==> src/rtl/pulse_ext_pkg.sv <==
// Shared types and helpers for the multi-channel pulse stretcher.
package pulse_ext_pkg;

  // Per-channel pulse state
  typedef enum logic {
    IDLE,
    ACTIVE
  } state_e;

  // Default counter/length width and the widest width any channel may use
  localparam int DEFAULT_CNT_W = 8;
  localparam int MAX_CNT_W     = 16;

  // A programmed length of zero still produces a one-cycle pulse
  function automatic logic [MAX_CNT_W-1:0] eff_len(input logic [MAX_CNT_W-1:0] len);
    return (len == '0) ? MAX_CNT_W'(1) : len;
  endfunction

endpackage

==> src/rtl/pulse_stretch_channel.sv <==
// One stretcher channel: edge history, IDLE/ACTIVE FSM, down-counter,
// registered stretched output and expiry strobe.
module pulse_stretch_channel
  import pulse_ext_pkg::*;
#(
  parameter int CNT_W = DEFAULT_CNT_W
) (
  input  logic             clk,
  input  logic             reset,
  input  logic             signal,
  input  logic [CNT_W-1:0] length,
  input  logic             edge_mode,
  input  logic             retrigger,
  output logic             extendedSignal,
  output logic             done
);

  state_e           state_q, state_d;
  logic [CNT_W-1:0] cnt_q, cnt_d;
  logic             ext_q, ext_d;
  logic             done_q, done_d;
  logic             prev_q;

  logic                 trig;
  logic [MAX_CNT_W-1:0] lenWide;
  logic [MAX_CNT_W-1:0] leffWide;
  logic [CNT_W-1:0]     loadVal;

  assign lenWide  = MAX_CNT_W'(length);
  assign leffWide = eff_len(lenWide);
  assign loadVal  = CNT_W'(leffWide - MAX_CNT_W'(1));

  assign trig = edge_mode ? (signal & ~prev_q) : signal;

  // State, counter, outputs and edge history; reset clears everything at once
  always_ff @(posedge clk or negedge reset) begin
    if (!reset) begin
      state_q <= IDLE;
      cnt_q   <= '0;
      ext_q   <= 1'b0;
      done_q  <= 1'b0;
      prev_q  <= 1'b0;
    end else begin
      state_q <= state_d;
      cnt_q   <= cnt_d;
      ext_q   <= ext_d;
      done_q  <= done_d;
      prev_q  <= signal;
    end
  end

  // Next state: load on trigger, reload on retrigger, else count down to expiry
  always_comb begin
    state_d = state_q;
    cnt_d   = cnt_q;
    ext_d   = ext_q;
    done_d  = 1'b0;
    unique case (state_q)
      IDLE: begin
        if (trig) begin
          state_d = ACTIVE;
          ext_d   = 1'b1;
          cnt_d   = loadVal;
        end
      end
      ACTIVE: begin
        if (retrigger && trig) begin
          cnt_d = loadVal;
        end else if (cnt_q == '0) begin
          state_d = IDLE;
          ext_d   = 1'b0;
          done_d  = 1'b1;
        end else begin
          cnt_d = cnt_q - CNT_W'(1);
        end
      end
      default: begin
        state_d = IDLE;
        ext_d   = 1'b0;
      end
    endcase
  end

  assign extendedSignal = ext_q;
  assign done           = done_q;

endmodule

==> src/rtl/pulse_stretcher_multi.sv <==
// N independent pulse stretcher channels sharing length and mode controls,
// with a combined busy flag.
module pulse_stretcher_multi
  import pulse_ext_pkg::*;
#(
  parameter int CHANNELS = 4,
  parameter int CNT_W    = DEFAULT_CNT_W
) (
  input  logic                clk,
  input  logic                reset,
  input  logic [CHANNELS-1:0] signal,
  input  logic [CNT_W-1:0]    length,
  input  logic                edge_mode,
  input  logic                retrigger,
  output logic [CHANNELS-1:0] extendedSignal,
  output logic [CHANNELS-1:0] done,
  output logic                busy
);

  for (genvar i = 0; i < CHANNELS; i++) begin : g_ch
    pulse_stretch_channel #(
      .CNT_W(CNT_W)
    ) u_ch (
      .clk           (clk),
      .reset         (reset),
      .signal        (signal[i]),
      .length        (length),
      .edge_mode     (edge_mode),
      .retrigger     (retrigger),
      .extendedSignal(extendedSignal[i]),
      .done          (done[i])
    );
  end

  assign busy = |extendedSignal;

endmodule

==> config.mk <==
export PLATFORM = asap7
export DESIGN_NAME = pulse_stretcher_multi
export DESIGN_NICKNAME = d
export VERILOG_FILES = /design/src/rtl/pulse_ext_pkg.sv /design/src/rtl/pulse_stretch_channel.sv /design/src/rtl/pulse_stretcher_multi.sv
export SDC_FILE = /design/constraint.sdc
export NUM_CORES = 1
export LEC_CHECK = 0
export ABC_AREA = 1
export BUFFER_PORTS_ARGS = -buffer_cell BUFx2_ASAP7_75t_R
export CELL_PAD_IN_SITES_DETAIL_PLACEMENT = 0
export CELL_PAD_IN_SITES_GLOBAL_PLACEMENT = 1
export CORE_ASPECT_RATIO = 0.6
export CORE_MARGIN = 1
export CORE_UTILIZATION = 39
export CORNER = BC
export DETAILED_ROUTE_END_ITERATION = 8
export GPL_TIMING_DRIVEN = 0
export PLACE_DENSITY_LB_ADDON = 0.1
export SLEW_MARGIN = 15
export SYNTH_ARGS = -nofsm -noshare
export SYNTH_HDL_FRONTEND = slang
export SYNTH_HIERARCHICAL = 1
export SYNTH_MINIMUM_KEEP_SIZE = 0
export SYNTH_SLANG_ARGS = --single-unit
==> constraint.sdc <==
# times in ps, capacitances in fF
create_clock -name clk -period 250 [get_ports clk]
set_input_delay 25 -clock clk [delete_from_list [all_inputs] [get_ports clk]]
set_output_delay 25 -clock clk [all_outputs]
set_load 2 [all_outputs]
# After elaboration in Yosys (flattened, before gate mapping)
# Index checks and enable logic that the tools add are counted.
# word_totals
in_bits	16
elab_cells	136
register_bits	48
# classes
n_reduce_logical	18
add_sub_neg	5
n_bitwise	12
n_mux	65
eq_ne	16
# op_table
cell	count
$mux W8	13
$pmux W8 S2	4
$mux W1	40
$sub A8 B1 Y8 const B	5
$logic_not A8 Y1	4
$logic_not A16 Y1	1
$ne A2 B2 Y1 const B	8
$pmux W1 S2	8
$ne A3 B3 Y1 const B	4
$reduce_and A3 Y1	4
$ne A2 B1 Y1 const B	4
$not A1 Y1	8
$reduce_and A2 Y1	4
$and A1 B1 Y1	4
$logic_and A1 B1 Y1	4
$reduce_or A4 Y1	1

# Longest topological paths before layout
# Gate-level depths: netlist (run 1).
# depth
ltp_word	6
mapped_depth	9
mapped_depth_nobuf	8

# Cells and area by module
# The synthesis (run 1) kept the hierarchy.
# modules_own_cells
module	n_inst	area_per_inst_um2	seq_area_each_um2	cells_per_inst
pulse_stretch_channel	4	15.047	4.549	113
pulse_stretcher_multi	1	0.437	0.000	3

# Worst setup path after synthesis (run 1)
# No wires, ideal clock.
# synth_timing
kind	register to register
from	reg g_ch[0].u_ch.cnt_q[0]
to	reg g_ch[0].u_ch.cnt_q[4]
path_slack_ps	61.8
required_ps	235.2
setup_ps	14.8
arrival_ps	173.4
stages_incl_launch_ff	9
n_path_buf	1
path_cell_list	DFFASRHQNx1 -> NAND2x2 -> NOR2x2 -> NAND3x2 -> NOR2x2 -> AOI21x1 -> BUFx12f -> OAI21x1 -> NAND2x2
# synth_via
elab_chain_cells	4
word_cells_on_any_way	7
# synth_rtl
item	line	text
start, declared	pulse_stretch_channel.sv:19	logic [CNT_W-1:0] cnt_q, cnt_d;
start signal, assigned	pulse_stretch_channel.sv:45	cnt_q <= cnt_d;
$sub A8 B1 Y8	pulse_stretch_channel.sv:74	cnt_d = cnt_q - CNT_W'(1);
$mux W8	pulse_stretch_channel.sv:69	end else if (cnt_q == '0) begin
$mux W8	pulse_stretch_channel.sv:67	if (retrigger && trig) begin
$pmux W8 S2	pulse_stretch_channel.sv:58	unique case (state_q)
# Several ways; a longest one is shown, not always the timed one. The select of a mux whose other input is x is not followed.
# A chain may end at the register's enable or synchronous reset.

# Worst setup path after layout (run 1)
# layout_timing
from	reg g_ch[1].u_ch.cnt_q[0]
to	reg g_ch[1].u_ch.cnt_q[5]
# layout_via
elab_chain_cells	4
word_cells_on_any_way	7
# layout_rtl
item	line
start, declared	pulse_stretch_channel.sv:19
start signal, assigned	pulse_stretch_channel.sv:45
$sub A8 B1 Y8	pulse_stretch_channel.sv:74
$mux W8	pulse_stretch_channel.sv:69
$mux W8	pulse_stretch_channel.sv:67
$pmux W8 S2	pulse_stretch_channel.sv:58
# Several ways; a longest one is shown, not always the timed one. The select of a mux whose other input is x is not followed.

==> results.cfg, run 1 <==
[critical_path]
path_buf_inv = 2
crit_family = simple AND/OR/NAND/NOR gates
slowest_delay_ps = 59
path_cells = NAND2x2 -> NOR2x2 -> NAND3x2 -> NOR2x2 -> AOI21x1 -> BUFx12f -> INVx6 -> OAI21x1
slowest_stage = DFFASRHQNx1
critical_path_class = reg2reg
cp.required_ps = 283
start_kind = flip-flop
critPathCaptureType = flip-flop
critPathMaxFanout = 9
arrival_ps = 237
cp_common_cell = NOR2x2

[sta]
fin_crit_ps = 204
relSlewSlack_pct = 42.1
setup-tns-final_ps = 0
finalSetupViolations = 0
worst_slew_pin_slew_ps = 185
finalCritPeriodShare_pct = 81.7
timing.fmax_mhz = 4900
fin_ws_ps = 45.8
rsz0062_at_grt = false
slew_viol_final = 0
finClkSkew_ps = 2.35
hold_viol_final = 0

[routing]
avgViaCountPerCell = 6.48
firstDrtPassIters = 2
vias = 3944
wl_per_cell_um = 1.81
routed_wl_um = 1100
drt_iter0_drc = 35
drc = 0
ant_nets = 0

[place]
postPlaceCellArea_sq_um = 66.3
gp_congestion = 0.541
dp.cells = 593
dpl.hpwl_um = 838
preCtsSetupSlack_ps = 48.7
portBuffers = 24

[cts]
clk_latency_ps = 44
cts_max_level = 2
clock_sinks = 48
clkTransAtPathRegs_ps = 22
cts_max_path_buffers = 2
cts_tree = built
cts_buffers = 5
cts_root_buf = BUFx4

[min_path]
hold_class = in2reg

[cells_and_area]
num_antenna_cells = 0
nNetsFinal = 554
fin_area_sq_um = 67.8
syn_to_final_growth_pct = 11.9
fillCellCount = 787
final_layout_size_suffix_gt1_share_pct = 28.0
final_cells = 609
post-route-util_pct = 44.7

[floorplanning]
core_sq_um = 152
chipWidth_um = 18.1
start_util_pct = 40.0
io_pins = 25
rows = 35
die-area_sq_um = 211
die_height_um = 11.7

[global_routing]
grtUsageTotal_pct = 6.69
gr-total-overflow = 0
grt_pass1_wl_um = 1820
grt_max_degree = 49
grt_pass1_vias = 3755

[synth]
syn_avg_cell_area_sq_um = 0.133
synthDistinctLibCells = 26
syn_area_sq_um = 60.6
synth-seq-cells = 48
yosys.area.top_type = DFFASRHQNx1
syn_inst = 455
yosysTopAreaCellShare_pct = 30.0
yosysSeqAreaShare_pct = 30.0
synth_area_leaders = DFFASRHQNx1 30%, OAI21x1 12%, AOI21x1 6.9%
yosys_most_used_dff = DFFASRHQNx1
async_flop_share_pct = 100
yosysWarnings = 36

[outcome]
status = finished, final reports clean

[run]
cap_violations = 0

[power_and_ir_drop]
ir_worst_vdd_mv = 5.89
pwr_density_cell_nw_per_um2 = 25500
p_leak_nw = 37.3
==> kinds of logic after synthesis <==
logic type | share of synthesized area (%)
compound gates | 25.9
xor+xnor | 3.17
buf+inv | 9.62
flops | 30.0
other cells | 0.289
simple gates | 31.0
==> layout make-up <==
| class | count | area, sq um | share of cell area [%] |
|---|---|---|---|
| Clock buffer | 7 | 0.816 | 1.20 |
| Clock inverter | 1 | 0.0729 | 0.108 |
| Tap cell | 70 | 2.04 | 3.01 |
| Tie cell | 48 | 2.10 | 3.10 |
| Inverter | 88 | 4.20 | 6.19 |
| Sequential cell | 48 | 18.2 | 26.8 |
| Timing Repair Buffer | 32 | 2.33 | 3.44 |
| Buffer | 8 | 1.63 | 2.41 |
| Multi-Input combinational cell | 307 | 36.4 | 53.7 |
==> worst register-to-register path, stage by stage, from the launching register on <==
cell	delay, ps
DFFASRHQNx1	59
NAND2x2	27
NOR2x2	22
NAND3x2	20
NOR2x2	10
AOI21x1	15
BUFx12f	18
INVx6	13
OAI21x1	10
==> what timing repair did <==
item	CTS	global route
hold buffers	8	0
endpoints found under the hold margin	8	0
setup buffers	0	0
gates resized for setup	0	0
==> state kept, by name, indices dropped and copies added, names as in the netlist <==
name and count:
g_ch.u_ch/extendedSignal 4, g_ch.u_ch/state_q 4, g_ch.u_ch/prev_q 4, g_ch.u_ch/cnt_q 32
g_ch.u_ch/done 4
==> metal layers <==
metal | wire [um] | share of wire (%) | up-vias | global-route usage [%]
M7 | 0 | 0 | - | 0
M6 | 0 | 0 | 0 | 0
M5 | 13 | 1.2 | 0 | 1.00
M4 | 58 | 5.3 | 15 | 1.72
M3 | 489 | 44 | 121 | 11.9
M2 | 543 | 49 | 2250 | 18.1
M1 | - | - | 1558 | -
==> where the power goes <==
part           leakage (nW)  switching [W]  internal (W)  total [W]
combinational          30.9       0.000535      0.000406   0.000941
sequential             5.67       0.000158      0.000445   0.000602
clock                 0.701       0.000102     0.0000826   0.000185
==> path summary, 6_finish.rpt <==
check	cells after the start	slack [ps]	startpoint	to
min in group asynchronous	1	9	reset	g_ch[0].u_ch/cnt_q[1]$_DFFE_PN0P_
max in group asynchronous	1	199	reset	g_ch[1].u_ch/cnt_q[4]$_DFFE_PN0P_
hold reg to reg	1	37	g_ch[0].u_ch/cnt_q[7]$_DFFE_PN0P_	g_ch[0].u_ch/cnt_q[7]$_DFFE_PN0P_
setup reg to reg	8	46	g_ch[1].u_ch/cnt_q[0]$_DFFE_PN0P_	g_ch[1].u_ch/cnt_q[5]$_DFFE_PN0P_
setup / recovery	8	46	g_ch[1].u_ch/cnt_q[0]$_DFFE_PN0P_	g_ch[1].u_ch/cnt_q[5]$_DFFE_PN0P_
hold / removal	3	4	signal[0]	g_ch[0].u_ch/prev_q$_DFF_PN0_
==> cells in the mapped netlist (10+ instances only) <==
cell         instances
NOR3x1              16
NAND2x2             21
INVx1               80
AOI21x1             36
AND2x2              16
NOR2x1              32
OAI21x1             60
NOR2x2              10
DFFASRHQNx1         48
NAND2x1             44
OA21x2              20
==> per-stage QoR <==
| stage | total power [W] | hold slack (ps) |
|---|---|---|
| 6_report | 0.00173 | 3.53 |
| 5_1_grt | 0.00180 | 1.68 |
| 2_1_floorplan | 0.00145 | 8.10 |
| 4_1_cts | 0.00174 | 1.87 |
| 3_3_place_gp | 0.00155 | 28.1 |
| 3_5_place_dp | 0.00156 | 28.1 |
==> placed cells by master (no fill, tap or decap), drive strengths merged <==
cell | synthesis | layout
DFFASRHQN | 48 | 48
OAI21 | 60 | 60
AOI21 | 36 | 36
AO31 | 4 | 4
OA21 | 20 | 20
NAND3 | 12 | 12
NAND2 | 65 | 65
XOR2 | 8 | 8
AND2 | 16 | 16
OR2 | 4 | 4
OAI22 | 8 | 8
INV | 88 | 89
NOR3 | 16 | 16
AO21 | 4 | 4
OR3 | 8 | 8
NOR2 | 42 | 42
XNOR2 | 4 | 4
BUF | 8 | 47
TIEHI | 4 | 48
(Power assumes the default switching activity.)
==> run 2: changes to the inputs <==
==> constraint.sdc (replaced) <==
# times in ps, capacitances in fF
create_clock -name clk -period 180 [get_ports clk]
set_input_delay 18 -clock clk [delete_from_list [all_inputs] [get_ports clk]]
set_output_delay 18 -clock clk [all_outputs]
set_load 2 [all_outputs]
==> results.cfg, run 2 (same netlist as run 1, synthesis figures left out) <==
[cts]
cts_buffers = 5
clkTransAtPathRegs_ps = 22
cts_max_level = 2
clk_latency_ps = 44
clock_sinks = 48
cts_tree = built
cts_root_buf = BUFx4
cts_max_path_buffers = 2

[power_and_ir_drop]
ir_worst_vdd_mv = 8.14
pwr_density_cell_nw_per_um2 = 35800
p_leak_nw = 39.7

[routing]
avgViaCountPerCell = 6.39
vias = 4077
ant_nets = 0
drc = 0
drt_iter0_drc = 47
wl_per_cell_um = 1.79
firstDrtPassIters = 2
routed_wl_um = 1140

[place]
dp.cells = 593
dpl.hpwl_um = 840
portBuffers = 24
gp_congestion = 0.533

[critical_path]
worstRegToRegCells = 8
critPathCaptureType = flip-flop
critPathMaxFanout = 9
path_cells = NAND2x2 -> NOR2x2 -> NAND3x2 -> NOR2x2 -> AOI21x1 -> BUFx12f -> OAI21x1 -> NAND2x2
arrival_ps = 213
r2r-start = g_ch[3].u_ch/cnt_q[0]$_DFFE_PN0P_
start_kind = flip-flop
critical_path_class = reg2reg
r2r_slack_ps = 0.7
cp-endpoint = g_ch[3].u_ch/cnt_q[4]$_DFFE_PN0P_
slowest_delay_ps = 56
r2r-end = g_ch[3].u_ch/cnt_q[4]$_DFFE_PN0P_
slowest_stage = DFFASRHQNx1
cp.required_ps = 213
crit_start = g_ch[3].u_ch/cnt_q[0]$_DFFE_PN0P_

[global_routing]
grt_pass1_vias = 3738
grt_pass1_wl_um = 1870
grt_max_degree = 49
gr-total-overflow = 0
grtUsageTotal_pct = 6.88

[cells_and_area]
final_layout_size_suffix_gt1_share_pct = 31.7
layout_common_cells = 80 x INVx1, 60 x OAI21x1, 48 x DFFASRHQNx1, 48 x TIEHIx1, 44 x NAND2x1
nNetsFinal = 584
syn_to_final_growth_pct = 15.7
num_antenna_cells = 0
final_common_cell = INVx1
final_cells = 638
largest-register = g_ch.u_ch/cnt_q
largest_reg_flops = 32

[floorplanning]
rows = 35
die_height_um = 11.7
die-area_sq_um = 211
io_pins = 25
chipWidth_um = 18.1
start_util_pct = 40.0
core_sq_um = 152

[min_path]
hold_class = in2reg

[sta]
finalCritPeriodShare_pct = 99.6
relSlewSlack_pct = 43.6
fin_crit_ps = 179
setup-tns-final_ps = 0
hold_viol_final = 0
finClkSkew_ps = 2.95
slew_viol_final = 0
finalSetupViolations = 0
worst_slew_pin_slew_ps = 180
timing.fmax_mhz = 5580
rsz0062_at_grt = true

[outcome]
status = finished, final reports clean

[run]
cap_violations = 0
[run 2: what timing repair did]
action	in CTS	in global routing
setup buffers	23	3
gates resized for setup	0	0
hold endpoints to repair	8	0
hold buffers	12	0
endpoints found under the setup margin	28	13
pin swaps	11	14
[run 2: through the flow]
stage	setup WS (ps)	total power (W)	utilization (%)	hold slack, ps	cell area, sq um
2_1_floorplan	-6.01	0.00201	-	1.10	62.5
3_3_place_gp	-18.2	0.00216	43.8	21.1	66.3
3_5_place_dp	-19.4	0.00217	43.8	21.4	66.3
4_1_cts	-5.74	0.00251	46.1	0.814	69.9
5_1_grt	-7.30	0.00261	46.3	0.901	70.1
6_report	0.706	0.00251	46.3	1.77	70.1
[run 2: worst min-delay path by stage]
stage,end,startpoint,cells past startpoint
global placement,g_ch[1].u_ch/prev_q$_DFF_PN0_,signal[1],1
detailed placement,g_ch[3].u_ch/prev_q$_DFF_PN0_,signal[3],1
floorplan,g_ch[0].u_ch/cnt_q[0]$_DFFE_PN0P_,reset,0
finish,g_ch[2].u_ch/extendedSignal$_DFFE_PN0P_,edge_mode,4
CTS,g_ch[2].u_ch/extendedSignal$_DFFE_PN0P_,edge_mode,4
global route,g_ch[2].u_ch/extendedSignal$_DFFE_PN0P_,edge_mode,4
[run 2: power by group]
part | switching (W) | total (W) | leakage, nW | internal, W
clock network | 0.000143 | 0.000217 | 0.478 | 0.0000736
registers | 0.000191 | 0.000808 | 5.67 | 0.000617
logic | 0.000809 | 0.00148 | 33.5 | 0.000674
total | 0.00114 | 0.00251 | 39.7 | 0.00136
[run 2: layout make-up]
class	count	area, sq um
plain buffers	8	1.63
clock buffers	5	0.510
clock inverters	2	0.146
fillers	802	81.4
inverters	88	4.20
multi-input cells	307	36.4
flip-flops and latches	48	18.2
well taps	70	2.04
tie cells	48	2.10
repair buffers	62	4.90
[run 2: critical path, delay by kind of cell (launching register included)]
family | cells | cell delay (ps)
AOI/OAI and AO/OA | 2 | 28
and+or+nand+nor | 5 | 61
DFF | 1 | 56
buffers and inverters | 1 | 19
[run 2: routing by layer]
layer / share of wire [%] / vias up / wire length, um / GRT usage, %
M7: 0 / - / 0 / 0
M3: 44 / 102 / 500 / 12.2
M5: 1.5 / 0 / 17 / 1.08
M2: 50 / 2342 / 572 / 18.8
M1: - / 1617 / - / -
M6: 0 / 0 / 0 / 0
M4: 4.7 / 16 / 54 / 1.64
==> run 3: changes to the inputs <==
--- a/config.mk
+++ b/config.mk
@@ -10,12 +10,13 @@
 export CELL_PAD_IN_SITES_DETAIL_PLACEMENT = 0
 export CELL_PAD_IN_SITES_GLOBAL_PLACEMENT = 1
 export CORE_ASPECT_RATIO = 0.6
-export CORE_MARGIN = 1
+export CORE_MARGIN = 2
 export CORE_UTILIZATION = 39
 export CORNER = BC
 export DETAILED_ROUTE_END_ITERATION = 8
 export GPL_TIMING_DRIVEN = 0
 export PLACE_DENSITY_LB_ADDON = 0.1
+export SKIP_CTS_REPAIR_TIMING = 1
 export SLEW_MARGIN = 15
 export SYNTH_ARGS = -nofsm -noshare
 export SYNTH_HDL_FRONTEND = slang
==> results.cfg, run 3 (same netlist as run 1, synthesis figures left out) <==
[floorplanning]
chipWidth_um = 20.1
die_height_um = 13.7
die-area_sq_um = 274
io_pins = 25
rows = 35
core_sq_um = 152
start_util_pct = 40.0

[routing]
drt_iter0_drc = 33
vias = 4113
firstDrtPassIters = 4
drc = 0
ant_nets = 0
avgViaCountPerCell = 6.33
wl_per_cell_um = 1.78
routed_wl_um = 1150

[cts]
cts_buffers = 5
clk_latency_ps = 44
cts_max_level = 2
cts_tree = built
clkTransAtPathRegs_ps = 23
cts_max_path_buffers = 2
clock_sinks = 48
cts_root_buf = BUFx4

[global_routing]
grt_max_degree = 49
gr-total-overflow = 0
grt_pass1_vias = 3675
grt_pass1_wl_um = 1850
grtUsageTotal_pct = 5.16

[run]
cap_violations = 0

[sta]
whs_ps = 2.15
finClkSkew_ps = 3.00
timing.fmax_mhz = 5020
fin_crit_ps = 199
worst_slew_pin_slew_ps = 170
relSlewSlack_pct = 46.8
hold_viol_final = 0
finalSetupViolations = 29
fin_ws_ps = -19.3
slew_viol_final = 0
rsz0062_at_grt = true
finalCritPeriodShare_pct = 111

[place]
postPlaceCellArea_sq_um = 66.3
gp_congestion = 0.550
dpl.hpwl_um = 862
portBuffers = 24

[cells_and_area]
layout_common_cells = 80 x INVx1, 60 x OAI21x1, 48 x DFFASRHQNx1, 48 x TIEHIx1, 44 x NAND2x1
num_antenna_cells = 0
final_common_cell = INVx1
syn_to_final_growth_pct = 18.2
post-route-util_pct = 47.3
nNetsFinal = 595
final_layout_size_suffix_gt1_share_pct = 33.4
largest_reg_flops = 32
largest-register = g_ch.u_ch/cnt_q
fin_area_sq_um = 71.7

[critical_path]
r2r_slack_ps = -19
cp.required_ps = 214
slowest_stage = DFFASRHQNx1
slowest_delay_ps = 58
path_cells = NAND2x2 -> NOR2x2 -> NAND3x2 -> NOR2x2 -> AOI21x1 -> BUFx12f -> OAI21x1 -> NAND2x2
critical_path_class = reg2reg
arrival_ps = 233
critPathMaxFanout = 9
critPathCaptureType = flip-flop
start_kind = flip-flop

[power_and_ir_drop]
total_power_w = 0.00261
pwr_density_cell_nw_per_um2 = 36400
ir_worst_vdd_mv = 10.8
p_leak_nw = 41.1

[min_path]
hold_class = in2reg

[outcome]
status = finished with violations
violations = setup timing
## run 3: cell count changes in the layout (fill, tap and decap cells not counted), sizes merged
cell	change
BUF	+13
INV	-1
## run 3: metal layers
metal	wire, um	part of all wire, %	track usage, %	vias up
M4	58	5.0	1.34	15
M6	0	0	0	0
M3	517	45	9.31	123
M7	0	0	0	-
M2	554	48	13.6	2337
M5	22	1.9	0.798	0
M1	-	-	-	1638
## run 3: area by class of cell
type	instances	area (sq um)
Inverter	88	4.20
Multi-Input combinational cell	307	36.7
Clock inverter	1	0.0729
Sequential cell	48	18.2
Clock buffer	7	0.816
Buffer	8	1.63
Timing Repair Buffer	73	5.92
Tie cell	48	2.10
Fill cell	801	79.9
Tap cell	70	2.04
## run 3: where the power goes
group | switching, W | leakage (nW) | internal (W)
clock | 0.000143 | 0.701 | 0.000115
combinational | 0.000806 | 34.7 | 0.000721
sequential | 0.000206 | 5.67 | 0.000617
## run 3: path summary, 6_finish.rpt
check | start | end | depth (start not counted)
min in group asynchronous | reset | g_ch[1].u_ch/cnt_q[4]$_DFFE_PN0P_ | 1
worst min register to register | g_ch[0].u_ch/cnt_q[7]$_DFFE_PN0P_ | g_ch[0].u_ch/cnt_q[7]$_DFFE_PN0P_ | 1
worst max register to register | g_ch[0].u_ch/cnt_q[0]$_DFFE_PN0P_ | g_ch[0].u_ch/cnt_q[4]$_DFFE_PN0P_ | 8
worst min-delay path | edge_mode | g_ch[2].u_ch/extendedSignal$_DFFE_PN0P_ | 4
worst max-delay path | g_ch[0].u_ch/cnt_q[0]$_DFFE_PN0P_ | g_ch[0].u_ch/cnt_q[4]$_DFFE_PN0P_ | 8
max in group asynchronous | reset | g_ch[0].u_ch/state_q$_DFF_PN0_ | 1
## run 3: per-stage QoR
stage | setup slack [ps] | setup TNS, ps | cells
6_report | -19.3 | -300 | 650
2_1_floorplan | -6.01 | -58.1 | 499
3_3_place_gp | -17.7 | -363 | 593
4_1_cts | -20.7 | -438 | 601
5_1_grt | -24.6 | -493 | 650
3_5_place_dp | -19.1 | -384 | 593
## run 3: worst max-delay path, delay by kind of cell (launching register included)
family / cells / cell delay, ps
flops: 1 / 58
compound gates: 2 / 27
buf+inv: 1 / 19
simple gates: 5 / 79
